<file path="config.mk">
export PLATFORM = ihp-sg13g2
export DESIGN_NAME = pi_digit_sequencer_flat
export DESIGN_NICKNAME = d
export VERILOG_FILES = /design/src/rtl/pi_digit_sequencer_if.sv /design/src/rtl/pi_digit_sequencer.sv /design/src/flat_wrapper.sv
export SDC_FILE = /design/constraint.sdc
export NUM_CORES = 1
export LEC_CHECK = 0
export ABC_AREA = 1
export BUFFER_PORTS_ARGS = -buffer_cell sg13g2_buf_2
export CORE_MARGIN = 22
export CORE_UTILIZATION = 30
export DETAILED_ROUTE_END_ITERATION = 16
export GPL_TIMING_DRIVEN = 0
export PLACE_DENSITY = 0.44
export SLEW_MARGIN = 5
export SYNTH_ARGS = -nofsm -noshare
export SYNTH_HDL_FRONTEND = slang
export SYNTH_SLANG_ARGS = --single-unit
</file>
<file path="constraint.sdc">
create_clock -name clk -period 2.65 [get_ports clk]
set_input_delay 0.1325 -clock clk [delete_from_list [all_inputs] [get_ports clk]]
set_output_delay 0.1325 -clock clk [all_outputs]
set_load 0.05 [all_outputs]
</file>
<file path="src/rtl/pi_digit_sequencer_if.sv">
// Control and display-position bundle for pi_digit_sequencer.
// master: the side that drives run/step/rate and consumes the position.
// slave:  the sequencer itself.
interface pi_digit_sequencer_if #(
  parameter int RATE_W = 3
);
  logic              run;
  logic              step;
  logic [RATE_W-1:0] rate;
  logic [9:0]        group;
  logic [1:0]        sel;
  logic              dot;
  logic              blank;
  logic              wrap;

  modport master (
    output run, step, rate,
    input  group, sel, dot, blank, wrap
  );

  modport slave (
    input  run, step, rate,
    output group, sel, dot, blank, wrap
  );
endinterface

</file>
<file path="src/rtl/pi_digit_sequencer.sv">
// pi_digit_sequencer: paced position generator for the pi digit display.
// Walks (group, sel) through the densely packed triple table, inserting the
// decimal point once after the leading "3", with run/step control and a
// dwell of 2^rate cycles per item.
// Optional build macro PI_SEQ_BLANK_EN: adds a GAP state so every automatic
// advance is followed by one dwell period with blank=1. Without it, blank is
// tied low and items follow each other back to back.
module pi_digit_sequencer #(
  parameter int LAST_GROUP = 483,
  parameter int RATE_W     = 3
) (
  input logic                  clk,
  input logic                  reset,
  pi_digit_sequencer_if.slave  bus
);

  // Counter wide enough for the longest dwell (2^(2^RATE_W - 1) cycles).
  localparam int CNT_W = (1 << RATE_W) - 1;

`ifdef PI_SEQ_BLANK_EN
  typedef enum logic {SHOW = 1'b0, GAP = 1'b1} state_t;
`else
  typedef enum logic {SHOW = 1'b0} state_t;
`endif

  state_t           state_reg, state_next;
  logic [CNT_W-1:0] cnt_reg, cnt_next;
  logic [9:0]       group_reg, group_next;
  logic [1:0]       sel_reg, sel_next;
  logic             dot_reg, dot_next;
  logic             dot_done_reg, dot_done_next;
  logic             wrap_reg, wrap_next;
  logic             step_q_reg;

  logic [CNT_W-1:0] limit;
  logic             expire;
  logic             step_edge;
  logic             advance;

  // ">=" rather than "==" so that lowering rate mid-dwell expires at once
  // instead of letting the counter run past the new limit and wrap.
  assign limit     = CNT_W'((32'd1 << bus.rate) - 32'd1);
  assign expire    = (cnt_reg >= limit);
  assign step_edge = bus.step & ~step_q_reg;

  // Next-state, dwell counter and position-advance logic.
  always_comb begin
    state_next    = state_reg;
    cnt_next      = cnt_reg;
    group_next    = group_reg;
    sel_next      = sel_reg;
    dot_next      = dot_reg;
    dot_done_next = dot_done_reg;
    wrap_next     = 1'b0;
    advance       = 1'b0;

    case (state_reg)
      SHOW: begin
        if (bus.run) begin
          if (expire) begin
            cnt_next = '0;
            advance  = 1'b1;
`ifdef PI_SEQ_BLANK_EN
            state_next = GAP;
`endif
          end else begin
            cnt_next = cnt_reg + CNT_W'(1);
          end
        end else begin
          // Step mode: counter parked at zero, manual edges advance directly.
          cnt_next = '0;
          advance  = step_edge;
        end
      end
`ifdef PI_SEQ_BLANK_EN
      GAP: begin
        if (bus.run) begin
          if (expire) begin
            cnt_next   = '0;
            state_next = SHOW;
          end else begin
            cnt_next = cnt_reg + CNT_W'(1);
          end
        end else begin
          // Leaving run mid-gap: show the already-advanced item right away.
          cnt_next   = '0;
          state_next = SHOW;
        end
      end
`endif
      default: begin
        state_next = SHOW;
        cnt_next   = '0;
      end
    endcase

    if (advance) begin
      if (dot_reg) begin
        dot_next      = 1'b0;
        sel_next      = 2'd1;
        dot_done_next = 1'b1;
      end else if (group_reg == 10'd0 && sel_reg == 2'd0 && !dot_done_reg) begin
        dot_next = 1'b1;
      end else if (sel_reg == 2'd2) begin
        sel_next = 2'd0;
        if (group_reg == 10'(LAST_GROUP)) begin
          group_next    = 10'd0;
          wrap_next     = 1'b1;
          dot_done_next = 1'b0;
        end else begin
          group_next = group_reg + 10'd1;
        end
      end else begin
        sel_next = sel_reg + 2'd1;
      end
    end
  end

  // State, counter and registered outputs; reset abandons any dwell or gap.
  always_ff @(posedge clk or posedge reset) begin
    if (reset) begin
      state_reg    <= SHOW;
      cnt_reg      <= '0;
      group_reg    <= 10'd0;
      sel_reg      <= 2'd0;
      dot_reg      <= 1'b0;
      dot_done_reg <= 1'b0;
      wrap_reg     <= 1'b0;
      step_q_reg   <= 1'b0;
    end else begin
      state_reg    <= state_next;
      cnt_reg      <= cnt_next;
      group_reg    <= group_next;
      sel_reg      <= sel_next;
      dot_reg      <= dot_next;
      dot_done_reg <= dot_done_next;
      wrap_reg     <= wrap_next;
      step_q_reg   <= bus.step;
    end
  end

  assign bus.group = group_reg;
  assign bus.sel   = sel_reg;
  assign bus.dot   = dot_reg;
  assign bus.wrap  = wrap_reg;

`ifdef PI_SEQ_BLANK_EN
  logic blank_reg;

  // Blank follows the GAP state, registered alongside the position.
  always_ff @(posedge clk or posedge reset) begin
    if (reset) begin
      blank_reg <= 1'b0;
    end else begin
      blank_reg <= (state_next == GAP);
    end
  end

  assign bus.blank = blank_reg;
`else
  assign bus.blank = 1'b0;
`endif

endmodule

</file>
<file path="src/flat_wrapper.sv">
// flat-port wrapper written by rule: the top's interface ports become plain ports
module pi_digit_sequencer_flat 
#(
  parameter int LAST_GROUP = 483,
  parameter int RATE_W     = 3
)
  (clk, reset, bus_run, bus_step, bus_rate, bus_group, bus_sel, bus_dot, bus_blank, bus_wrap);
  pi_digit_sequencer_if #(.RATE_W(RATE_W)) bus_i ();
  input logic clk;
  input logic reset;
  input wire logic [$bits(bus_i.run)-1:0] bus_run;
  input wire logic [$bits(bus_i.step)-1:0] bus_step;
  input wire logic [$bits(bus_i.rate)-1:0] bus_rate;
  output wire logic [$bits(bus_i.group)-1:0] bus_group;
  output wire logic [$bits(bus_i.sel)-1:0] bus_sel;
  output wire logic [$bits(bus_i.dot)-1:0] bus_dot;
  output wire logic [$bits(bus_i.blank)-1:0] bus_blank;
  output wire logic [$bits(bus_i.wrap)-1:0] bus_wrap;
  assign bus_i.run = bus_run;
  assign bus_i.step = bus_step;
  assign bus_i.rate = bus_rate;
  assign bus_group = bus_i.group;
  assign bus_sel = bus_i.sel;
  assign bus_dot = bus_i.dot;
  assign bus_blank = bus_i.blank;
  assign bus_wrap = bus_i.wrap;
  pi_digit_sequencer #(.LAST_GROUP(LAST_GROUP), .RATE_W(RATE_W)) u_core (.clk(clk), .reset(reset), .bus(bus_i));
endmodule
</file>
==> impl_metrics.json, run 1 <==
{
  "ys_seq_elements": 23,
  "netlist_area_um2": 2390,
  "grt_max_degree": 9,
  "yosys.area.top_type_share_pct": 47.2,
  "antenna_found_initial": 0,
  "cts_tree": "done",
  "start_util_pct": 31.0,
  "grt_pass1_vias": 1240,
  "crit_path_max_incr_delay_ns": 0.21,
  "vias": 1199,
  "yosysWarnings": 1,
  "synth-simple-area-share_pct": 36.1,
  "postCtsSetupBuffers": 0,
  "ys_types": 25,
  "largest_reg_flops": 10,
  "worst-path-buf-inv": 2,
  "p_leak_nw": 321,
  "r2r-end": "u_core.bus.sel[1]",
  "netSwitchingFraction_pct": 29.3,
  "cp_cell_sequence": "nand3_1 -> nor2b_2 -> nand2_2 -> a22oi_1 -> nand2_1 -> nand2_2 -> buf_8 -> buf_1 -> nand4_1 -> nand2_1",
  "cts_root_buf": "buf_4",
  "drv_fanout": 0,
  "area_delta_synth_final_pct": 13.6,
  "drc": 0,
  "final_nets": 213,
  "power.share.sequential_pct": 58.4,
  "period_share_pct": 53.7,
  "cts_buffer_depth": 2,
  "synth_top_area_cell": "dfrbpq_1",
  "syn_inst": 170,
  "drive_above_1_share_pct": 16.1,
  "syn_avg_cell_area_um2": 14.1,
  "cts_resized": 0,
  "rsz0062_at_grt": "no",
  "fp.dieH_um": 133,
  "slew_viol_final": 0,
  "synth_comb_area_leader": "simple AND/OR/NAND/NOR gates",
  "crit_path_start_kind": "flip-flop",
  "drt-initial-drc-count": 23,
  "setup_tns_ns": 0,
  "intPower_w": 0.000707,
  "endpoint": "u_core.bus.sel[1]",
  "core-area_um2": 7720,
  "hpwl_um": 3600,
  "period_minus_slack_ns": 1.42,
  "die_x_um": 133,
  "ant_nets": 0,
  "cp_top_family": "simple AND/OR/NAND/NOR gates",
  "synth_mux_area_share_pct": 0,
  "p_comb_share_pct": 26.5,
  "cts_hold_buf": 0,
  "clkPwrFrac_pct": 15.1,
  "via_per_inst": 5.85,
  "status": "complete, no violations",
  "min_path_type": "input port to flip-flop",
  "hold_viol": 0,
  "synthFlopType": "dfrbpq_1",
  "synth_compound_area_share_pct": 5.62,
  "worstSetupStartpoint": "u_core.cnt_reg[0]",
  "synth_area_leaders": "dfrbpq_1 47%, nand2_1 13%, nand4_1 6.4%",
  "crit_path_max_fanout": 8,
  "critPathKind": "flip-flop to flip-flop",
  "synth_fp_nets": 177,
  "multi_input_area_um2": 1060,
  "drtPass1Iterations": 4,
  "reg2reg_slack_ns": 1.23,
  "crit_slowest_cell": "dfrbpq_1",
  "seq_area_frac_synth_pct": 47.2,
  "cp.depth": 10,
  "portBuffers": 20,
  "utilization_pct": 35.2,
  "fmax_mhz": 703,
  "gp_congestion": 0.478,
  "nWellTaps": 0,
  "cp.arrival_ns": 1.49,
  "r2r_cells": 10,
  "tightest_slew_ns": 0.247,
  "pin_count": 22,
  "max_cap_viol_count": 0,
  "cts_buffers": 5,
  "row_count": 23,
  "skew_ns": 0.00873,
  "cts.sinks": 23,
  "p_switching_w": 0.000293,
  "gr-total-overflow": 0,
  "n_antenna_cell": 0,
  "clkTransAtPathRegs_ns": 0.05,
  "die-area_um2": 17800,
  "powerDensity_nw_per_um2": 368,
  "grt_pass1_wl_um": 7500,
  "fill_cells": 518,
  "track_usage_pct": 3.79,
  "seq_area_um2": 1130,
  "r2r_start": "u_core.cnt_reg[0]",
  "setup_violations": 0,
  "wl_per_cell_um": 22.7,
  "yosys.area_share.xor_xnor_pct": 2.43,
  "routed_wl_um": 4650,
  "cp-end-kind": "flip-flop",
  "clkLatencyLatePin_ns": 0.20,
  "h-tree-depth": 2,
  "critPathRequiredTime_ns": 2.72,
  "ir_drop_uv": 4670,
  "timing.slew.headroom_pct": 90.1
}
placed cells by master, fill, tap and decap left out:
master / Yosys / layout
nand2_2: 3 / 3
xnor2_1: 3 / 3
o21ai_1: 6 / 6
nor4_1: 1 / 1
buf_1: 4 / 13
nand4_1: 14 / 14
a22oi_1: 1 / 1
nor3_1: 12 / 12
a21oi_1: 6 / 6
a221oi_1: 1 / 1
nor2b_1: 1 / 1
inv_1: 20 / 21
and3_1: 1 / 1
tielo: 1 / 1
buf_4: 1 / 6
buf_8: 2 / 2
nand3b_1: 1 / 1
nand3_1: 5 / 5
dfrbpq_1: 23 / 23
and2_1: 1 / 1
nand2_1: 43 / 43
nor2b_2: 2 / 2
nor2_1: 12 / 12
nand2b_1: 5 / 5
xor2_1: 1 / 1
buf_2: 0 / 20
how the worst min path moves through the flow:
stage          slack [ns]                end     start  cells after the start
6_report             0.03  u_core.step_q_reg  bus_step                      1
3_5_place_dp         0.23  u_core.step_q_reg  bus_step                      1
3_3_place_gp         0.23  u_core.step_q_reg  bus_step                      1
5_1_grt              0.01  u_core.step_q_reg  bus_step                      1
4_1_cts              0.02  u_core.step_q_reg  bus_step                      1
2_1_floorplan        0.16  u_core.step_q_reg  bus_step                      0
cell type report:
| type | count | share of cell area [%] |
|---|---|---|
| timing repair buffer | 29 | 9.09 |
| multi-input combinational | 119 | 38.9 |
| tie | 1 | 0.267 |
| inverter | 20 | 4.01 |
| clock buffer | 5 | 2.67 |
| buffer | 7 | 3.34 |
| clock inverter | 1 | 0.201 |
| sequential | 23 | 41.5 |
power by group through the flow:
stage | combinational, W | clock [W] | sequential [W]
final | 0.000265 | 0.000151 | 0.000584
after global routing | 0.000291 | 0.000169 | 0.000589
after CTS | 0.000269 | 0.000156 | 0.000583
after detailed placement | 0.000269 | 0 | 0.000589
after global placement | 0.000261 | 0 | 0.000588
after floorplan | 0.000128 | 0 | 0.000647
stage by stage:
stage	cells	worst slack, ns	hold WS (ns)	total power [W]	instance area [um^2]
floorplan	170	1.39	0.165	0.000775	2390
detailed placement	199	1.23	0.232	0.000858	2640
finish	205	1.23	0.0312	0.00100	2710
global route	205	1.08	0.0132	0.00105	2710
CTS	205	1.21	0.0192	0.00101	2710
global placement	190	1.42	0.231	0.000849	2570
cells in the mapped netlist (2+ instances only):
| master | instances |
|---|---|
| nor2_1 | 12 |
| o21ai_1 | 6 |
| xnor2_1 | 3 |
| nor3_1 | 12 |
| nand4_1 | 14 |
| nand2b_1 | 5 |
| buf_8 | 2 |
| a21oi_1 | 6 |
| dfrbpq_1 | 23 |
| buf_1 | 4 |
| nand3_1 | 5 |
| nand2_1 | 43 |
| inv_1 | 20 |
| nand2_2 | 3 |
| nor2b_2 | 2 |
cells by family after synthesis:
logic type,Yosys count
AO/OA/AOI/OAI,14
XOR/XNOR,4
buffers and inverters,27
flip-flops,23
other,1
AND/OR/NAND/NOR,101
per-layer routing:
| metal | wire [um] | GRT usage (%) |
|---|---|---|
| Metal5 | 0 | 0 |
| Metal4 | 42 | 0 |
| Metal3 | 2090 | 6.21 |
| Metal2 | 2520 | 9.32 |
No activity file was read; power rests on OpenSTA's default activity.
==> run 2, diff against run 1 <==
--- a/config.mk
+++ b/config.mk
@@ -11,7 +11,7 @@
 export CORE_UTILIZATION = 30
 export DETAILED_ROUTE_END_ITERATION = 16
 export GPL_TIMING_DRIVEN = 0
-export PLACE_DENSITY = 0.44
+export PLACE_DENSITY = 0.45
 export SLEW_MARGIN = 5
 export SYNTH_ARGS = -nofsm -noshare
 export SYNTH_HDL_FRONTEND = slang
==> constraint.sdc (replaced) <==
create_clock -name clk -period 1.2 [get_ports clk]
set_input_delay 0.06 -clock clk [delete_from_list [all_inputs] [get_ports clk]]
set_output_delay 0.06 -clock clk [all_outputs]
set_load 0.05 [all_outputs]
==> run 2 against run 1 <==
  * The run now ends with setup timing unresolved
  * Worst hold slack better by 0.22 ns
  * Clock power up 120%
  * Wire length up 6.9%
  * Sequential power up 120%
  * Sequential cell count unchanged
  * Cell count up 10%
  * Fmax up 15%
  * Critical path type unchanged
==> impl_metrics.json, run 2 (synthesis results as in run 1) <==
{
  "status": "finished, violations left",
  "violations": "setup timing",
  "p_comb_share_pct": 29.1,
  "drv_fanout": 0,
  "skew_ns": 0.00391,
  "critPathKind": "flip-flop to flip-flop",
  "p_switching_w": 0.000671,
  "cp-end-kind": "flip-flop",
  "cts_tree": "done",
  "r2r_start": "u_core.cnt_reg[0]",
  "wl_per_cell_um": 22.0,
  "metal2Wirelength_um": 2840,
  "r2r-end": "u_core.bus.group[8]",
  "drive_above_1_share_pct": 34.5,
  "crit_path_start_kind": "flip-flop",
  "p_leak_nw": 301,
  "largest_reg_flops": 10,
  "clkPwrFrac_pct": 14.4,
  "cts.sinks": 23,
  "utilization_pct": 40.6,
  "final_common_cell": "buf_1",
  "cts_root_buf": "buf_4",
  "max_cap_viol_count": 0,
  "fin_ws_ns": -0.0331,
  "setup_violations": 11,
  "ant_nets": 0,
  "cp.arrival_ns": 1.31,
  "wl_metal4_um": 55,
  "portBuffers": 20,
  "setup_tns_ns": -0.259,
  "grt_max_degree": 9,
  "wl_metal3_um": 2080,
  "ir_drop_uv": 4460,
  "start_util_pct": 31.0,
  "track_usage_pct": 3.87,
  "die_x_um": 133,
  "final_nets": 233,
  "clkTransAtPathRegs_ns": 0.04,
  "min_path_type": "input port to async pin",
  "cp_cell_sequence": "nand3_1 -> nor2b_2 -> nand2_2 -> a22oi_1 -> nand2_2 -> nand2_2 -> nand3_1 -> buf_4 -> buf_2 -> nand2_2 -> nand2_1",
  "die-area_um2": 17800,
  "antenna_found_initial": 0,
  "r2r_cells": 11,
  "netSwitchingFraction_pct": 29.0,
  "row_count": 23,
  "h-tree-depth": 2,
  "reg2reg_slack_ns": -0.03,
  "routed_wl_um": 4980,
  "intPower_w": 0.00164,
  "fp.dieH_um": 133,
  "cts_buffer_depth": 2,
  "top_layer": "Metal4",
  "drt-initial-drc-count": 56,
  "critPathRequiredTime_ns": 1.28,
  "placed_area_um2": 2640,
  "place_inst": 199,
  "crit_path_max_incr_delay_ns": 0.20,
  "powerDensity_nw_per_um2": 738,
  "vias": 1254,
  "cts_buffers": 5,
  "fmax_mhz": 811,
  "final_cell_area_um2": 3130,
  "mostFrequentLayoutCells": "26 x buf_1, 23 x nand2_2, 23 x nand2_1, 23 x buf_2, 19 x inv_1",
  "drc": 0,
  "cpMostUsedCell": "nand2_2",
  "slew_viol_final": 0,
  "period_minus_slack_ns": 1.23,
  "worstSetupStartpoint": "u_core.cnt_reg[0]",
  "gp_congestion": 0.468,
  "tightest_slew_ns": 0.233,
  "gr-total-overflow": 0,
  "pin_count": 22,
  "crit_path_max_fanout": 6,
  "area_delta_synth_final_pct": 31.1,
  "rsz0062_at_grt": "yes",
  "hold_viol": 0,
  "period_share_pct": 103,
  "grt_pass1_wl_um": 7570,
  "crit_slowest_cell": "dfrbpq_2",
  "drtPass1Iterations": 4,
  "hpwl_um": 3630,
  "stdcell_count": 226,
  "clkLatencyLatePin_ns": 0.19,
  "via_per_inst": 5.55,
  "timing.slew.headroom_pct": 90.7,
  "nWellTaps": 0,
  "core-area_um2": 7720,
  "grt_pass1_vias": 1257,
  "n_antenna_cell": 0,
  "power.share.sequential_pct": 56.4
}
==> run 2: power groups by stage <==
stage | Sequential, W | Combinational (W) | Clock (W)
3_3_place_gp | 0.00131 | 0.000575 | 0
3_5_place_dp | 0.00131 | 0.000589 | 0
2_1_floorplan | 0.00144 | 0.000283 | 0
4_1_cts | 0.00130 | 0.000646 | 0.000351
6_report | 0.00130 | 0.000673 | 0.000334
5_1_grt | 0.00132 | 0.000724 | 0.000374
==> run 2: through the flow <==
step                power (W)  hold WS (ns)  setup slack [ns]
global route          0.00241         0.279            -0.109
detailed placement    0.00190         0.162            -0.203
CTS                   0.00230         0.267           -0.0266
finish                0.00231         0.251           -0.0331
global placement      0.00189         0.158           -0.0127
floorplan             0.00172        0.0922            0.0479
==> run 2: worst max-delay path by stage <==
| stage | to | slack [ns] | cells past startpoint |
|---|---|---|---|
| finish | u_core.bus.group[8] | -0.03 | 11 |
| global placement | u_core.bus.group[7] | -0.01 | 10 |
| CTS | u_core.bus.group[7] | -0.03 | 11 |
| floorplan | u_core.bus.group[9] | 0.05 | 8 |
| global route | u_core.bus.group[5] | -0.11 | 10 |
| detailed placement | u_core.bus.sel[0] | -0.20 | 10 |
==> run 2: critical path, delay by kind of cell (launching register included) <==
kind	cells	cell delay, ns
flip-flops	1	0.20
buffers and inverters	2	0.19
AO/OA/AOI/OAI	1	0.10
AND/OR/NAND/NOR	8	0.63
==> run 2: repair_timing <==
item | in CTS | in global routing
setup buffers | 18 | 3
endpoints found under the hold margin | 1 | 0
pin swaps | 10 | 9
resized for setup | 23 | 28
hold buffers | 1 | 0
endpoints found under the setup margin | 19 | 22
==> run 2: layout make-up <==
| cell class | count | area [um^2] |
|---|---|---|
| repair buffers | 49 | 515 |
| fillers | 502 | 4590 |
| multi-input cells | 119 | 1180 |
| flip-flops and latches | 23 | 1140 |
| inverters | 20 | 112 |
| clock inverters | 1 | 5.44 |
| clock buffers | 6 | 79.8 |
| plain buffers | 7 | 90.7 |
| tie cells | 1 | 7.26 |
==> run 2: per-layer routing <==
| metal | vias to the layer above | global-route usage [%] |
|---|---|---|
| Metal3 | 8 | 5.81 |
| Metal5 | - | 0 |
| Metal1 | 689 | - |
| Metal4 | 0 | 0 |
| Metal2 | 557 | 10.2 |
==> run 3, diff against run 2 <==
--- a/config.mk
+++ b/config.mk
@@ -11,7 +11,7 @@
 export CORE_UTILIZATION = 30
 export DETAILED_ROUTE_END_ITERATION = 16
 export GPL_TIMING_DRIVEN = 0
-export PLACE_DENSITY = 0.45
+export PLACE_DENSITY = 0.44
 export SLEW_MARGIN = 5
 export SYNTH_ARGS = -nofsm -noshare
 export SYNTH_HDL_FRONTEND = slang
==> constraint.sdc (replaced) <==
create_clock -name clk -period 1.5 [get_ports clk]
set_input_delay 0.075 -clock clk [delete_from_list [all_inputs] [get_ports clk]]
set_output_delay 0.075 -clock clk [all_outputs]
set_load 0.05 [all_outputs]
==> run 3 against run 2 <==
  * The flow now finishes without violations
  * Combinational power is 30% lower
  * Cell count is 8.4% lower
  * Fmax is 7.0% lower
  * Sequential share of layout area is 4.7 points higher
  * Sequential power is 21% lower
  * Largest cell class is now flip-flops and latches
  * Largest power group unchanged
==> impl_metrics.json, run 3 (synthesis results as in run 1) <==
{
  "status": "complete, no violations",
  "grt_pass1_vias": 1240,
  "skew_ns": 0.00892,
  "min_path_type": "input port to async pin",
  "wl_metal4_um": 79,
  "crit_path_max_fanout": 8,
  "largest_reg_flops": 10,
  "hpwl_um": 3600,
  "fmax_mhz": 754,
  "clkLatencyLatePin_ns": 0.20,
  "tightest_slew_ns": 0.246,
  "portBuffers": 20,
  "setup_violations": 0,
  "routed_wl_um": 4650,
  "h-tree-depth": 2,
  "critPathRequiredTime_ns": 1.57,
  "cpMostUsedCell": "nand2_1",
  "area_delta_synth_final_pct": 14.8,
  "cts.sinks": 23,
  "drt-initial-drc-count": 17,
  "antenna_found_initial": 0,
  "start_util_pct": 31.0,
  "core-area_um2": 7720,
  "cp.arrival_ns": 1.40,
  "cts_buffers": 5,
  "placed_area_um2": 2640,
  "metal2Wirelength_um": 2510,
  "slew_viol_final": 0,
  "grt_max_degree": 9,
  "cts_root_buf": "buf_4",
  "n_antenna_cell": 0,
  "cts_tree": "done",
  "final_nets": 215,
  "max_cap_viol_count": 0,
  "row_count": 23,
  "die_x_um": 133,
  "grt_pass1_wl_um": 7490,
  "hold-worst-slack_ns": 0.259,
  "fill_cells": 519,
  "ant_nets": 0,
  "cp_cell_sequence": "nand3_1 -> buf_1 -> nand2_1 -> nand2_1 -> nand2_1 -> nand2_1 -> nand2_1 -> nand2_1 -> nand2_2 -> buf_8 -> buf_2 -> nand4_1 -> nand2_1",
  "clkTransAtPathRegs_ns": 0.04,
  "wl_metal3_um": 2060,
  "drtPass1Iterations": 4,
  "timing.slew.headroom_pct": 90.2,
  "fp.dieH_um": 133,
  "cts_buffer_depth": 2,
  "final_common_cell": "nand2_1",
  "nWellTaps": 0,
  "crit_slowest_cell": "dfrbpq_1",
  "crit_path_start_kind": "flip-flop",
  "worst-path-buf-inv": 3,
  "critPathKind": "flip-flop to flip-flop",
  "final_cell_area_um2": 2740,
  "drc": 0,
  "pin_count": 22,
  "ir_drop_uv": 8210,
  "gr-total-overflow": 0,
  "drv_fanout": 0,
  "mostFrequentLayoutCells": "43 x nand2_1, 23 x buf_2, 23 x dfrbpq_1, 21 x inv_1, 14 x nand4_1",
  "gp_congestion": 0.478,
  "track_usage_pct": 3.78,
  "p_leak_nw": 319,
  "die-area_um2": 17800,
  "cp-end-kind": "flip-flop",
  "drive_above_1_share_pct": 17.4,
  "crit_path_max_incr_delay_ns": 0.21,
  "powerDensity_nw_per_um2": 645,
  "period_share_pct": 88.4,
  "period_minus_slack_ns": 1.33,
  "setup_tns_ns": 0,
  "vias": 1212,
  "hold_viol": 0,
  "rsz0062_at_grt": "no",
  "via_per_inst": 5.86,
  "wl_per_cell_um": 22.5,
  "cp_top_family": "simple AND/OR/NAND/NOR gates"
}
==> run 3: cell types whose count changed in the layout (fill, tap and decap cells not counted), sizes merged <==
cell	change
buf	-19
==> run 3: through the flow <==
step                setup slack [ns]  std cells  total power [W]  utilization, %
CTS                           0.0616        206          0.00178            35.4
global placement               0.269        190          0.00150            33.3
detailed placement            0.0839        199          0.00151            34.1
floorplan                      0.244        170          0.00137               -
global route                  0.0449        207          0.00186            35.5
finish                         0.174        207          0.00177            35.5
==> run 3: final timing paths <==
path	start	to	slack, ns	cells past startpoint
max	u_core.cnt_reg[0]	u_core.bus.sel[0]	0.17	13
min	reset	u_core.cnt_reg[2]	0.26	3
max reg2reg	u_core.cnt_reg[0]	u_core.bus.sel[0]	0.17	13
min reg2reg	u_core.cnt_reg[0]	u_core.cnt_reg[0]	0.29	1
max in group asynchronous	reset	u_core.bus.group[9]	0.93	4
min in group clk	u_core.cnt_reg[0]	u_core.cnt_reg[0]	0.29	1
==> run 3: worst register-to-register path, stage by stage, from the launching register on <==
cell,delay [ns]
dfrbpq_1,0.21
nand3_1,0.14
buf_1,0.10
nand2_1,0.03
nand2_1,0.04
nand2_1,0.04
nand2_1,0.04
nand2_1,0.04
nand2_1,0.06
nand2_2,0.09
buf_8,0.10
buf_2,0.12
nand4_1,0.12
nand2_1,0.06
==> run 3: metal layers <==
| layer | GRT usage, % | share of wire [%] |
|---|---|---|
| Metal5 | 0 | 0 |
| Metal4 | 0 | 1.7 |
| Metal3 | 6.19 | 44 |
| Metal2 | 9.32 | 54 |
==> run 3: timing repair <==
item	in CTS	in global routing
resized for setup	0	3
hold buffers	1	0
setup buffers	0	1
hold endpoints to repair	1	0
setup endpoints to repair	0	10
==> run 3: final cells by class <==
type                    instances  area, um^2  area share, %
flip-flops and latches         23        1130           41.1
multi-input cells             119        1060           38.5
repair buffers                 31         276           10.1
inverters                      20         109           3.97
plain buffers                   7        90.7           3.31
clock buffers                   5        72.6           2.65
tie cells                       1        7.26          0.265
clock inverters                 1        5.44          0.198
==> run 3: where the power goes <==
part           internal (W)  switching [W]
Sequential         0.000959      0.0000727
Clock              0.000125       0.000142
Combinational      0.000168       0.000303
Total               0.00125       0.000517
